<file path="src/rtl/lcd_bus_receiver_if.sv">
// Bus bundle between an HD44780-style host and the receiver.
// Carries the write strobe lines plus the buffer read port and status.
interface lcd_bus_receiver_if;
   logic       LCD_E;
   logic       LCD_RS;
   logic       LCD_RW;
   logic [7:0] LCD_DATA;
   logic [4:0] RD_ADDR;
   logic [7:0] RD_CHAR;
   logic [6:0] ADDR_CNT;
   logic       DISP_ON;
   logic       BUSY;
   logic       WR_PULSE;
   logic       BUSY_ERR;

   modport master (
      output LCD_E, LCD_RS, LCD_RW, LCD_DATA, RD_ADDR,
      input  RD_CHAR, ADDR_CNT, DISP_ON, BUSY, WR_PULSE, BUSY_ERR
   );

   modport slave (
      input  LCD_E, LCD_RS, LCD_RW, LCD_DATA, RD_ADDR,
      output RD_CHAR, ADDR_CNT, DISP_ON, BUSY, WR_PULSE, BUSY_ERR
   );
endinterface

</file>
<file path="src/rtl/lcd_bus_receiver.sv">
// Emulates the write side of an HD44780 controller: decodes strobes on the
// falling edge of LCD_E into a 2x16 character buffer plus busy/status flags.
module lcd_bus_receiver #(
   parameter int unsigned CLR_CYCLES = 1640,
   parameter int unsigned CMD_CYCLES = 40
) (
   input  logic CLK_1M,
   input  logic RESET,
   lcd_bus_receiver_if.slave bus
);

   localparam int unsigned MAX_CYC = (CLR_CYCLES > CMD_CYCLES) ? CLR_CYCLES : CMD_CYCLES;
   localparam int unsigned CNT_W   = $clog2(MAX_CYC + 1);
   localparam int unsigned DEPTH   = 32;

   logic             e_s1, e_s2, e_d;
   logic             rs_s1, rs_s2;
   logic             rw_s1, rw_s2;
   logic [7:0]       data_s1, data_s2;

   logic [6:0]       addr, addr_nx;
   logic             id, id_nx;
   logic             disp, disp_nx;
   logic [CNT_W-1:0] cnt, cnt_nx;
   logic             busy, busy_nx;
   logic             wr, wr_nx;
   logic             err, err_nx;
   logic [7:0]       mem [DEPTH];

   logic             fall_c;
   logic             store_c;
   logic [4:0]       store_idx_c;
   logic             clear_c;

   // Two-flop synchronizers for every bus input, plus the edge-detect history flop
   always_ff @(posedge CLK_1M or negedge RESET) begin
      if (!RESET) begin
         e_s1    <= 1'b0;
         e_s2    <= 1'b0;
         e_d     <= 1'b0;
         rs_s1   <= 1'b0;
         rs_s2   <= 1'b0;
         rw_s1   <= 1'b0;
         rw_s2   <= 1'b0;
         data_s1 <= 8'h00;
         data_s2 <= 8'h00;
      end else begin
         e_s1    <= bus.LCD_E;
         e_s2    <= e_s1;
         e_d     <= e_s2;
         rs_s1   <= bus.LCD_RS;
         rs_s2   <= rs_s1;
         rw_s1   <= bus.LCD_RW;
         rw_s2   <= rw_s1;
         data_s1 <= bus.LCD_DATA;
         data_s2 <= data_s1;
      end
   end

   assign fall_c = e_d & ~e_s2;

   // Strobe decode; a count of 1 means busy expires this cycle, so a strobe is still accepted
   always_comb begin
      addr_nx     = addr;
      id_nx       = id;
      disp_nx     = disp;
      cnt_nx      = (cnt != '0) ? cnt - CNT_W'(1) : '0;
      err_nx      = err;
      wr_nx       = 1'b0;
      store_c     = 1'b0;
      store_idx_c = 5'd0;
      clear_c     = 1'b0;

      if (fall_c && !rw_s2) begin
         if (cnt > CNT_W'(1)) begin
            err_nx = 1'b1;
         end else if (rs_s2) begin
            cnt_nx = CNT_W'(CMD_CYCLES);
            if (addr[6:4] == 3'b000) begin
               store_c     = 1'b1;
               store_idx_c = {1'b0, addr[3:0]};
            end else if (addr[6:4] == 3'b100) begin
               store_c     = 1'b1;
               store_idx_c = {1'b1, addr[3:0]};
            end
            wr_nx   = store_c;
            addr_nx = id ? addr + 7'd1 : addr - 7'd1;
         end else begin
            cnt_nx = CNT_W'(CMD_CYCLES);
            casez (data_s2)
               8'b1???????: addr_nx = data_s2[6:0];
               8'b00001???: disp_nx = data_s2[2];
               8'b000001??: id_nx   = data_s2[1];
               8'b0000001?: addr_nx = 7'd0;
               8'b00000001: begin
                  clear_c = 1'b1;
                  addr_nx = 7'd0;
                  id_nx   = 1'b1;
                  cnt_nx  = CNT_W'(CLR_CYCLES);
               end
               default: ;
            endcase
         end
      end

      busy_nx = (cnt_nx != '0);
   end

   // Architectural state and display buffer
   always_ff @(posedge CLK_1M or negedge RESET) begin
      if (!RESET) begin
         addr <= 7'd0;
         id   <= 1'b1;
         disp <= 1'b0;
         cnt  <= '0;
         busy <= 1'b0;
         wr   <= 1'b0;
         err  <= 1'b0;
         for (int i = 0; i < DEPTH; i++) mem[i] <= 8'h20;
      end else begin
         addr <= addr_nx;
         id   <= id_nx;
         disp <= disp_nx;
         cnt  <= cnt_nx;
         busy <= busy_nx;
         wr   <= wr_nx;
         err  <= err_nx;
         if (clear_c) begin
            for (int i = 0; i < DEPTH; i++) mem[i] <= 8'h20;
         end else if (store_c) begin
            mem[store_idx_c] <= data_s2;
         end
      end
   end

   assign bus.RD_CHAR  = mem[bus.RD_ADDR];
   assign bus.ADDR_CNT = addr;
   assign bus.DISP_ON  = disp;
   assign bus.BUSY     = busy;
   assign bus.WR_PULSE = wr;
   assign bus.BUSY_ERR = err;

endmodule

</file>
<file path="src/flat_wrapper.sv">
// flat-port wrapper written by rule: the top's interface ports become plain ports
module lcd_bus_receiver_flat 
#(
   parameter int unsigned CLR_CYCLES = 1640,
   parameter int unsigned CMD_CYCLES = 40
)
  (CLK_1M, RESET, bus_LCD_E, bus_LCD_RS, bus_LCD_RW, bus_LCD_DATA, bus_RD_ADDR, bus_RD_CHAR, bus_ADDR_CNT, bus_DISP_ON, bus_BUSY, bus_WR_PULSE, bus_BUSY_ERR);
  lcd_bus_receiver_if bus_i ();
  input  logic CLK_1M;
  input  logic RESET;
  input wire logic [$bits(bus_i.LCD_E)-1:0] bus_LCD_E;
  input wire logic [$bits(bus_i.LCD_RS)-1:0] bus_LCD_RS;
  input wire logic [$bits(bus_i.LCD_RW)-1:0] bus_LCD_RW;
  input wire logic [$bits(bus_i.LCD_DATA)-1:0] bus_LCD_DATA;
  input wire logic [$bits(bus_i.RD_ADDR)-1:0] bus_RD_ADDR;
  output wire logic [$bits(bus_i.RD_CHAR)-1:0] bus_RD_CHAR;
  output wire logic [$bits(bus_i.ADDR_CNT)-1:0] bus_ADDR_CNT;
  output wire logic [$bits(bus_i.DISP_ON)-1:0] bus_DISP_ON;
  output wire logic [$bits(bus_i.BUSY)-1:0] bus_BUSY;
  output wire logic [$bits(bus_i.WR_PULSE)-1:0] bus_WR_PULSE;
  output wire logic [$bits(bus_i.BUSY_ERR)-1:0] bus_BUSY_ERR;
  assign bus_i.LCD_E = bus_LCD_E;
  assign bus_i.LCD_RS = bus_LCD_RS;
  assign bus_i.LCD_RW = bus_LCD_RW;
  assign bus_i.LCD_DATA = bus_LCD_DATA;
  assign bus_i.RD_ADDR = bus_RD_ADDR;
  assign bus_RD_CHAR = bus_i.RD_CHAR;
  assign bus_ADDR_CNT = bus_i.ADDR_CNT;
  assign bus_DISP_ON = bus_i.DISP_ON;
  assign bus_BUSY = bus_i.BUSY;
  assign bus_WR_PULSE = bus_i.WR_PULSE;
  assign bus_BUSY_ERR = bus_i.BUSY_ERR;
  lcd_bus_receiver #(.CLR_CYCLES(CLR_CYCLES), .CMD_CYCLES(CMD_CYCLES)) u_core (.CLK_1M(CLK_1M), .RESET(RESET), .bus(bus_i));
endmodule
</file>
<file path="config.mk">
export PLATFORM = ihp-sg13g2
export DESIGN_NAME = lcd_bus_receiver_flat
export DESIGN_NICKNAME = d
export VERILOG_FILES = /design/src/rtl/lcd_bus_receiver_if.sv /design/src/rtl/lcd_bus_receiver.sv /design/src/flat_wrapper.sv
export SDC_FILE = /design/constraint.sdc
export NUM_CORES = 1
export LEC_CHECK = 0
export BUFFER_PORTS_ARGS = -buffer_cell sg13g2_buf_2
export CORE_AREA = 20 20 234 258
export DETAILED_ROUTE_END_ITERATION = 8
export DIE_AREA = 0 0 254 278
export PLACE_DENSITY = 0.75
export SETUP_SLACK_MARGIN = 0.15
export SYNTH_ARGS = -nofsm -noshare
export SYNTH_HDL_FRONTEND = slang
export SYNTH_SLANG_ARGS = --single-unit
</file>
<file path="constraint.sdc">
create_clock -name CLK_1M -period 2.1 [get_ports CLK_1M]
set_clock_uncertainty 0.2 [all_clocks]
set_input_delay 0.42 -clock CLK_1M [delete_from_list [all_inputs] [get_ports CLK_1M]]
set_output_delay 0.42 -clock CLK_1M [all_outputs]
set_load 0.02 [all_outputs]
</file>
==> impl_metrics.ini, run 1 <==
[floorplanning]
start_util = 0.525
nWellTaps = 0
dieArea_sq_um = 70600
ios = 37
die_h_microns = 278
core-area_sq_um = 50100
rows = 62
die_width_microns = 254

[yosys]
ys_ff_latch = 302
synthCells = 1320
synth_top_area_cell = dfrbpq_1
syn-num-nets = 1338
synth_area_leaders = dfrbpq_1 56%, mux4_1 10%, a22oi_1 9.2%
synth_top_cell_area_share = 0.563
synth-main-ff-cell = dfrbpq_1
ys.warnings.count = 1
synth_area_sq_um = 26300
synth_cell_types = 34
syn_avg_cell_area_sq_um = 19.9
yosysSeqAreaShare = 0.563

[pwr]
switching_share = 0.168
total_power_mw = 14.0
p_seq_frac = 0.584
leakagePower_nw = 1440
p_int_mw = 11.6
vdd_drop_max_mv = 6.95
p_clk_frac = 0.337
p_sw_mw = 2.35
p_per_area_nw_per_um2 = 454
combPwrFrac = 0.079

[final_layout]
final_cell_mix = 302 x dfrbpq_1, 244 x inv_1, 224 x a22oi_1
final_layout_size_suffix_gt1_frac = 0.160
layout_commonest_cell = dfrbpq_1
diodes = 0
fillers = 2330
fin_cells = 1564
stdcell_area_sq_um = 30800
final_nets = 1581
area_growth_pct = 17.2

[cts]
clk_pin_slew_worst_paths_ps = 20
cts_inserted_buffers = 47
clk_latency_ps = 310
cts.sinks = 302
cts.path.max_buffers = 3
cts_tree = built
htreeDepth = 3
root_buffer = buf_8

[placed_design]
placed_cells = 1474
place_congestion = 0.493
dp_hpwl_microns = 40400
pre_cts_ws_ps = -103
io_buffers = 36
placedInstanceArea_sq_um = 27800

[sta]
fanout_violations = 0
whs_ps = 0.974
relSlewSlack = 0.853
min_period_ps = 2060
fin_crit_sh = 0.981
drv_slew = 0
worst_slack_ps = 39.5
tightest_slew_ps = 369
setup_viol = 0
rsz0062_at_grt = true
hold_violations = 0
max_freq_ghz = 0.485

[global_routing]
antenna_found_initial = 0
grt_max_degree = 9
grt_pass1_vias = 11300
track_usage = 0.101
grt_pass1_wl_microns = 83600
gr-total-overflow = 0

[routing]
first_iter_violations = 864
viasPerCell = 7.40
vias = 11600
wl_per_cell_microns = 35.2
routed_wl_microns = 55000
drc = 0
antenna_left = 0
drtPass1Iterations = 5

[status]
status = finished, final reports clean

[critical_path]
arrival_ps = 1440
crit_type = in2out
crit_required_ps = 1480
cp_max_fo = 8
cp-start-kind = input pin
worstSetupEndpointType = output port

[run]
drv_cap = 0

[hold_path]
min_path_type = reg2reg
==> critical path, stage by stage <==
cell     delay (ps)
buf_2           140
buf_2           210
nor2b_1         280
a22oi_1         120
o21ai_1         110
buf_2           160
==> layer usage <==
layer	GRT usage	routed length, microns	vias up
Metal3	0.149	23000	527
Metal2	0.266	28700	5597
Metal5	0	30	-
Metal1	-	-	5449
Metal4	0.00167	3250	8
==> flip-flops by register name (all words and copies together), names as in the netlist <==
name,flops
u_core.mem,256
u_core.cnt,11
u_core.data_s1,8
u_core.data_s2,8
u_core.bus.ADDR_CNT,7
u_core.bus.BUSY,1
u_core.bus.BUSY_ERR,1
u_core.bus.DISP_ON,1
u_core.bus.WR_PULSE,1
u_core.e_d,1
u_core.e_s1,1
u_core.e_s2,1
u_core.id,1
u_core.rs_s1,1
u_core.rs_s2,1
u_core.rw_s1,1
u_core.rw_s2,1
==> cells in the mapped netlist (all sizes together), types with 3 or more instances <==
cell,number
nand3,13
buf,120
nor4,41
a21o,3
mux2,39
a22oi,224
nor2b,6
a221oi,6
inv,246
and3,3
nand2,31
nor3,18
o21ai,35
and2,14
mux4,72
a21oi,18
nand2b,23
dfrbpq,302
or2,3
nor2,83
nand4,12
==> logic make-up after synthesis <==
family / synth area share
mux: 0.131
compound gates: 0.116
xor+xnor: 0.000552
flops: 0.563
simple gates: 0.0957
buf+inv: 0.0935
==> final timing paths <==
check                                       startpoint                     endpoint  slack, ps  depth (start not counted)
hold reg to reg            u_core.data_s1[4]$_DFF_PN0_  u_core.data_s2[4]$_DFF_PN0_          1                          0
max in group asynchronous                        RESET  u_core.mem[198]$_DFFE_PN0P_        910                          4
setup reg to reg               u_core.cnt[5]$_DFF_PN0_  u_core.mem[190]$_DFFE_PN0P_        240                          9
min in group asynchronous                        RESET   u_core.mem[75]$_DFFE_PN0P_        330                          2
hold / removal             u_core.data_s1[4]$_DFF_PN0_  u_core.data_s2[4]$_DFF_PN0_          1                          0
setup / recovery                        bus_RD_ADDR[3]               bus_RD_CHAR[3]         40                          6
==> power by group through the flow <==
stage	combinational (mW)	sequential, mW	clock (mW)
after floorplan	0.691	8.19	0
after global placement	0.990	8.23	0
after detailed placement	1.01	8.24	0
after CTS	1.07	8.18	4.71
after global routing	1.18	8.20	4.91
final	1.10	8.18	4.72
==> area by class of cell <==
| class | instances | area [sq um] | area share |
|---|---|---|---|
| clock buffers | 49 | 2030 | 0.0658 |
| clock inverters | 1 | 7.26 | 0.000235 |
| inverters | 246 | 1340 | 0.0436 |
| multi-input cells | 652 | 9120 | 0.296 |
| flip-flops and latches | 302 | 14800 | 0.480 |
| repair buffers | 314 | 3530 | 0.114 |
==> per-stage QoR <==
stage,util,setup TNS (ps)
after floorplan,-,0
after global placement,0.555,-391
after detailed placement,0.555,-553
after CTS,0.610,0
after global routing,0.616,-30.6
final,0.616,0
==> timing repair <==
| action | CTS | global route |
|---|---|---|
| pin swaps | 4 | 10 |
| gates resized for setup | 39 | 37 |
| endpoints found under the setup margin | 24 | 189 |
| hold buffers | 20 | 0 |
| setup buffers | 7 | 13 |
| endpoints found under the hold margin | 20 | 0 |
(Power assumes the default switching activity.)
==> run 2: changes to the inputs <==
--- a/config.mk
+++ b/config.mk
@@ -10,6 +10,7 @@
 export DETAILED_ROUTE_END_ITERATION = 8
 export DIE_AREA = 0 0 254 278
 export PLACE_DENSITY = 0.75
+export RECOVER_POWER = 25
 export SETUP_SLACK_MARGIN = 0.15
 export SYNTH_ARGS = -nofsm -noshare
 export SYNTH_HDL_FRONTEND = slang
==> run 2 against run 1 <==
  * Sequential share of layout area increased by 0.13 points
  * Sequential power about the same
  * Setup slack worse by 14 ps
  * Utilization down 0.17 points
  * Combinational power is essentially flat
  * Via count fell by 0.16%
  * Register-to-register slack is essentially flat
  * Global-route usage unchanged
  * First-iteration DRC count down 5.1%
  * Cell count did not move
  * Non-clock buffer count stayed put
  * Fmax decreased by 0.67%
==> impl_metrics.ini, run 2 (synthesis results as in run 1) <==
[sta]
min_period_ps = 2070
max_freq_ghz = 0.482
fin_crit_sh = 0.988
drv_slew = 0
worst_slack_ps = 25.5
relSlewSlack = 0.850
hold_violations = 0
rsz0062_at_grt = true
setup_viol = 0
fanout_violations = 0
whs_ps = 0.468
tightest_slew_ps = 376

[critical_path]
crit_chain = buf_2 > buf_2 > nor2b_1 > a22oi_1 > o21ai_1 > buf_2
cp_max_fo = 8
arrival_ps = 1450
worstRegToRegCells = 8
cp-start-kind = input pin
crit_family = buffers and inverters
crit_type = in2out
cp_common_cell = buf_2
r2r_setup_slack_ps = 240
critPathSlowestCell = nor2b_1
crit_required_ps = 1480
r2r-start = u_core.cnt[5]$_DFF_PN0_
reg2reg_to = u_core.mem[134]$_DFFE_PN0P_
worstSetupEndpointType = output port
max_stage_delay_ps = 280
worst-path-buf-inv = 3

[final_layout]
stdcell_area_sq_um = 30700
final_nets = 1581
top_regs = u_core.mem: 256 flops, u_core.cnt: 11 flops
final_layout_size_suffix_gt1_frac = 0.152
final_cell_mix = 302 x dfrbpq_1, 244 x inv_1, 224 x a22oi_1
layout_commonest_cell = dfrbpq_1
diodes = 0
largest_reg_flops = 256
fin_cells = 1564
area_growth_pct = 16.9
top_register = u_core.mem

[global_routing]
gr-total-overflow = 0
grt_max_degree = 9
grt_pass1_vias = 11300
grt_pass1_wl_microns = 83600
antenna_found_initial = 0
track_usage = 0.101

[status]
status = finished, final reports clean

[routing]
wl_per_cell_microns = 35.2
vias = 11600
first_iter_violations = 820
drtPass1Iterations = 5
viasPerCell = 7.39
antenna_left = 0
drc = 0
routed_wl_microns = 55000

[floorplanning]
core-area_sq_um = 50100
dieArea_sq_um = 70600
rows = 62
ios = 37
die_width_microns = 254
start_util = 0.525
die_h_microns = 278
nWellTaps = 0

[run]
drv_cap = 0

[cts]
cts.path.max_buffers = 3
cts_tree = built
root_buffer = buf_8
clk_latency_ps = 310
cts.sinks = 302
cts_inserted_buffers = 47
clk_pin_slew_worst_paths_ps = 20
htreeDepth = 3

[pwr]
leakagePower_nw = 1440
vdd_drop_max_mv = 6.94
p_per_area_nw_per_um2 = 455

[placed_design]
placed_cells = 1474
pre_cts_ws_ps = -103
dp_hpwl_microns = 40400
io_buffers = 36
placedInstanceArea_sq_um = 27800
place_congestion = 0.493

[hold_path]
hold_depth = 0
min_from = u_core.data_s1[4]$_DFF_PN0_
hold_path_end = u_core.data_s2[4]$_DFF_PN0_
min_path_type = reg2reg
-- run 2: power breakdown --
part | internal (mW) | switching (mW)
Sequential | 8.06 | 0.126
Combinational | 0.512 | 0.580
Clock | 3.07 | 1.64
Total | 11.6 | 2.35
-- run 2: layer usage --
| metal | global-route usage | up-vias | wire length, microns |
|---|---|---|---|
| Metal1 | - | 5454 | - |
| Metal2 | 0.266 | 5616 | 28900 |
| Metal3 | 0.149 | 489 | 23100 |
| Metal4 | 0.00167 | 4 | 3000 |
| Metal5 | 0 | - | 14 |
-- run 2: how the worst max path moves through the flow --
stage,startpoint,slack [ps],endpoint,cells after the start
2_1_floorplan,bus_RD_ADDR[0],160,bus_RD_CHAR[5],6
3_3_place_gp,bus_RD_ADDR[2],-70,bus_RD_CHAR[5],10
3_5_place_dp,bus_RD_ADDR[2],-100,bus_RD_CHAR[2],7
4_1_cts,bus_RD_ADDR[2],50,bus_RD_CHAR[6],8
5_1_grt,bus_RD_ADDR[2],-20,bus_RD_CHAR[3],9
6_report,bus_RD_ADDR[3],30,bus_RD_CHAR[3],6
-- run 2: what timing repair did --
| action | 4_1_cts | 5_1_grt |
|---|---|---|
| setup endpoints to repair | 24 | 189 |
| pin swaps | 4 | 10 |
| resized for setup | 39 | 37 |
| hold buffers | 20 | 0 |
| setup buffers | 7 | 13 |
| hold endpoints to repair | 20 | 0 |
-- run 2: per-stage QoR --
stage / TNS (ps) / power, mW / util
final: 0 / 14.0 / 0.614
after floorplan: 0 / 8.89 / -
after CTS: 0 / 14.0 / 0.610
after global placement: -391 / 9.22 / 0.555
after global routing: -30.6 / 14.3 / 0.614
after detailed placement: -553 / 9.25 / 0.555
-- run 2: layout make-up --
type	count	area (sq um)
clock buffer	49	2030
clock inverter	1	7.26
fill	2343	19300
inverter	246	1340
multi-input combinational	652	9120
sequential	302	14800
timing repair buffer	314	3440
==> run 3: changes to the inputs <==
--- a/config.mk
+++ b/config.mk
@@ -6,9 +6,9 @@
 export NUM_CORES = 1
 export LEC_CHECK = 0
 export BUFFER_PORTS_ARGS = -buffer_cell sg13g2_buf_2
-export CORE_AREA = 20 20 234 258
+export CORE_AREA = 25 25 239 263
 export DETAILED_ROUTE_END_ITERATION = 8
-export DIE_AREA = 0 0 254 278
+export DIE_AREA = 0 0 264 288
 export PLACE_DENSITY = 0.75
 export RECOVER_POWER = 25
 export SETUP_SLACK_MARGIN = 0.15
==> run 3 against run 2 <==
  * Cell count rose by 0.64%
  * Critical path depth rose by 2
  * Die area rose by 7.7%
  * Sequential share of layout area fell by 0.35 points
  * Hold slack improved by 25 ps
  * Cell area rose by 0.74%
  * Critical path type unchanged
==> impl_metrics.ini, run 3 (synthesis results as in run 1) <==
[status]
status = finished, final reports clean

[floorplanning]
die_width_microns = 264
die_h_microns = 288
nWellTaps = 0
core-area_sq_um = 49900
ios = 37
rows = 62
start_util = 0.526
dieArea_sq_um = 76000

[cts]
clk_latency_ps = 310
cts.sinks = 302
htreeDepth = 3
cts_tree = built
root_buffer = buf_8
cts.path.max_buffers = 3
clk_pin_slew_worst_paths_ps = 30
cts_inserted_buffers = 47

[run]
drv_cap = 0

[critical_path]
cp-start-kind = input pin
worstSetupEndpointType = output port
arrival_ps = 1410
endpoint = bus_RD_CHAR[6]
crit_chain = buf_16 > buf_16 > buf_8 > mux4_1 > nand2b_1 > o21ai_1 > a221oi_1 > buf_2
crit_type = in2out
r2r_setup_slack_ps = 200
reg2reg_to = u_core.mem[179]$_DFFE_PN0P_
worstRegToRegCells = 10
cp_max_fo = 7
crit_required_ps = 1480
r2r-start = u_core.cnt[4]$_DFF_PN0_
critPathLaunch = bus_RD_ADDR[0]
critPathSlowestCell = a221oi_1
cp_common_cell = buf_16
max_stage_delay_ps = 240

[global_routing]
track_usage = 0.0935
grt_max_degree = 9
grt_pass1_wl_microns = 83900
grt_pass1_vias = 11300
gr-total-overflow = 0
antenna_found_initial = 0

[final_layout]
top_regs = u_core.mem: 256 flops, u_core.cnt: 11 flops
final_nets = 1591
fillers = 2286
final_cell_mix = 302 x dfrbpq_1, 245 x inv_1, 224 x a22oi_1
regArea_sq_um = 14800
area_growth_pct = 17.8
multi_input_area_sq_um = 9190
final_layout_size_suffix_gt1_frac = 0.154
top_register = u_core.mem
layout_commonest_cell = dfrbpq_1
largest_reg_flops = 256
diodes = 0

[sta]
relSlewSlack = 0.851
tightest_slew_ps = 373
fin_crit_sh = 0.966
min_period_ps = 2030
fanout_violations = 0
setup_viol = 0
drv_slew = 0
whs_ps = 25.9
hold_violations = 0
rsz0062_at_grt = true
max_freq_ghz = 0.493
fin_tns_setup_ps = 0

[hold_path]
min_path_type = reg2reg
hold_depth = 0

[routing]
antenna_left = 0
drtPass1Iterations = 5
first_iter_violations = 852
vias = 11500
wl_per_cell_microns = 35.1
drc = 0
viasPerCell = 7.32
routed_wl_microns = 55300

[pwr]
p_per_area_nw_per_um2 = 452
vdd_drop_max_mv = 8.15
leakagePower_nw = 1430

[placed_design]
io_buffers = 36
dp_hpwl_microns = 40800
place_congestion = 0.495
## run 3: changes by cell type in the layout (fill, tap and decap cells not counted), moves of 2 or more
cell           delta
nor2_2            +3
a21oi_2           +2
buf_8             -9
buf_4             +4
buf_2             -5
nor4_2            +3
dlygate4sd3_1     +3
buf_1            +12
buf_16            +5
nor4_1            -3
nor2_1            -3
a21oi_1           -2
## run 3: what timing repair did
item / CTS / global route
setup buffers: 6 / 22
pin swaps: 9 / 14
hold endpoints to repair: 22 / 0
gates resized for setup: 55 / 39
endpoints found under the setup margin: 116 / 242
hold buffers: 22 / 0
## run 3: where the power goes
part | switching (mW) | internal [mW]
combinational | 0.597 | 0.524
clock | 1.64 | 3.07
sequential | 0.119 | 8.06
total | 2.36 | 11.7
## run 3: area by class of cell
type,instances,share of cell area
Sequential cell,302,0.478
Multi-Input combinational cell,652,0.297
Timing Repair Buffer,324,0.116
Clock buffer,49,0.0655
Inverter,246,0.0433
Clock inverter,1,0.000234
## run 3: how the worst min path moves through the flow
stage                                     start                     endpoint  slack (ps)
detailed placement  u_core.data_s1[7]$_DFF_PN0_  u_core.data_s2[7]$_DFF_PN0_         -20
floorplan           u_core.data_s1[0]$_DFF_PN0_  u_core.data_s2[0]$_DFF_PN0_         -20
global route              u_core.e_s2$_DFF_PN0_         u_core.e_d$_DFF_PN0_          40
CTS                       u_core.e_s2$_DFF_PN0_         u_core.e_d$_DFF_PN0_           5
global placement    u_core.data_s1[2]$_DFF_PN0_  u_core.data_s2[2]$_DFF_PN0_         -20
finish                    u_core.e_s2$_DFF_PN0_         u_core.e_d$_DFF_PN0_          30
## run 3: worst max-delay path, delay by kind of cell
kind,cells,cell delay [ps]
buffers and inverters,4,380
AO/OA/AOI/OAI,2,350
multiplexers,1,180
AND/OR/NAND/NOR,1,70
## run 3: routing by layer
metal	wire length (microns)	vias up	GRT usage
Metal5	51	-	0
Metal3	22500	561	0.137
Metal4	4070	10	0.00749
Metal1	-	5458	-
Metal2	28700	5493	0.240
## run 3: per-stage QoR
stage               total power, mW  cells  cell area, sq um  utilization  worst slack, ps
floorplan                      8.89   1320             26400            -              157
global placement               9.21   1473             27600        0.553            -70.2
detailed placement             9.24   1474             27600        0.553            -75.4
CTS                            14.0   1552             30600        0.612             87.0
global route                   14.3   1574             31000        0.620             18.6
finish                         14.0   1574             31000        0.620             70.8
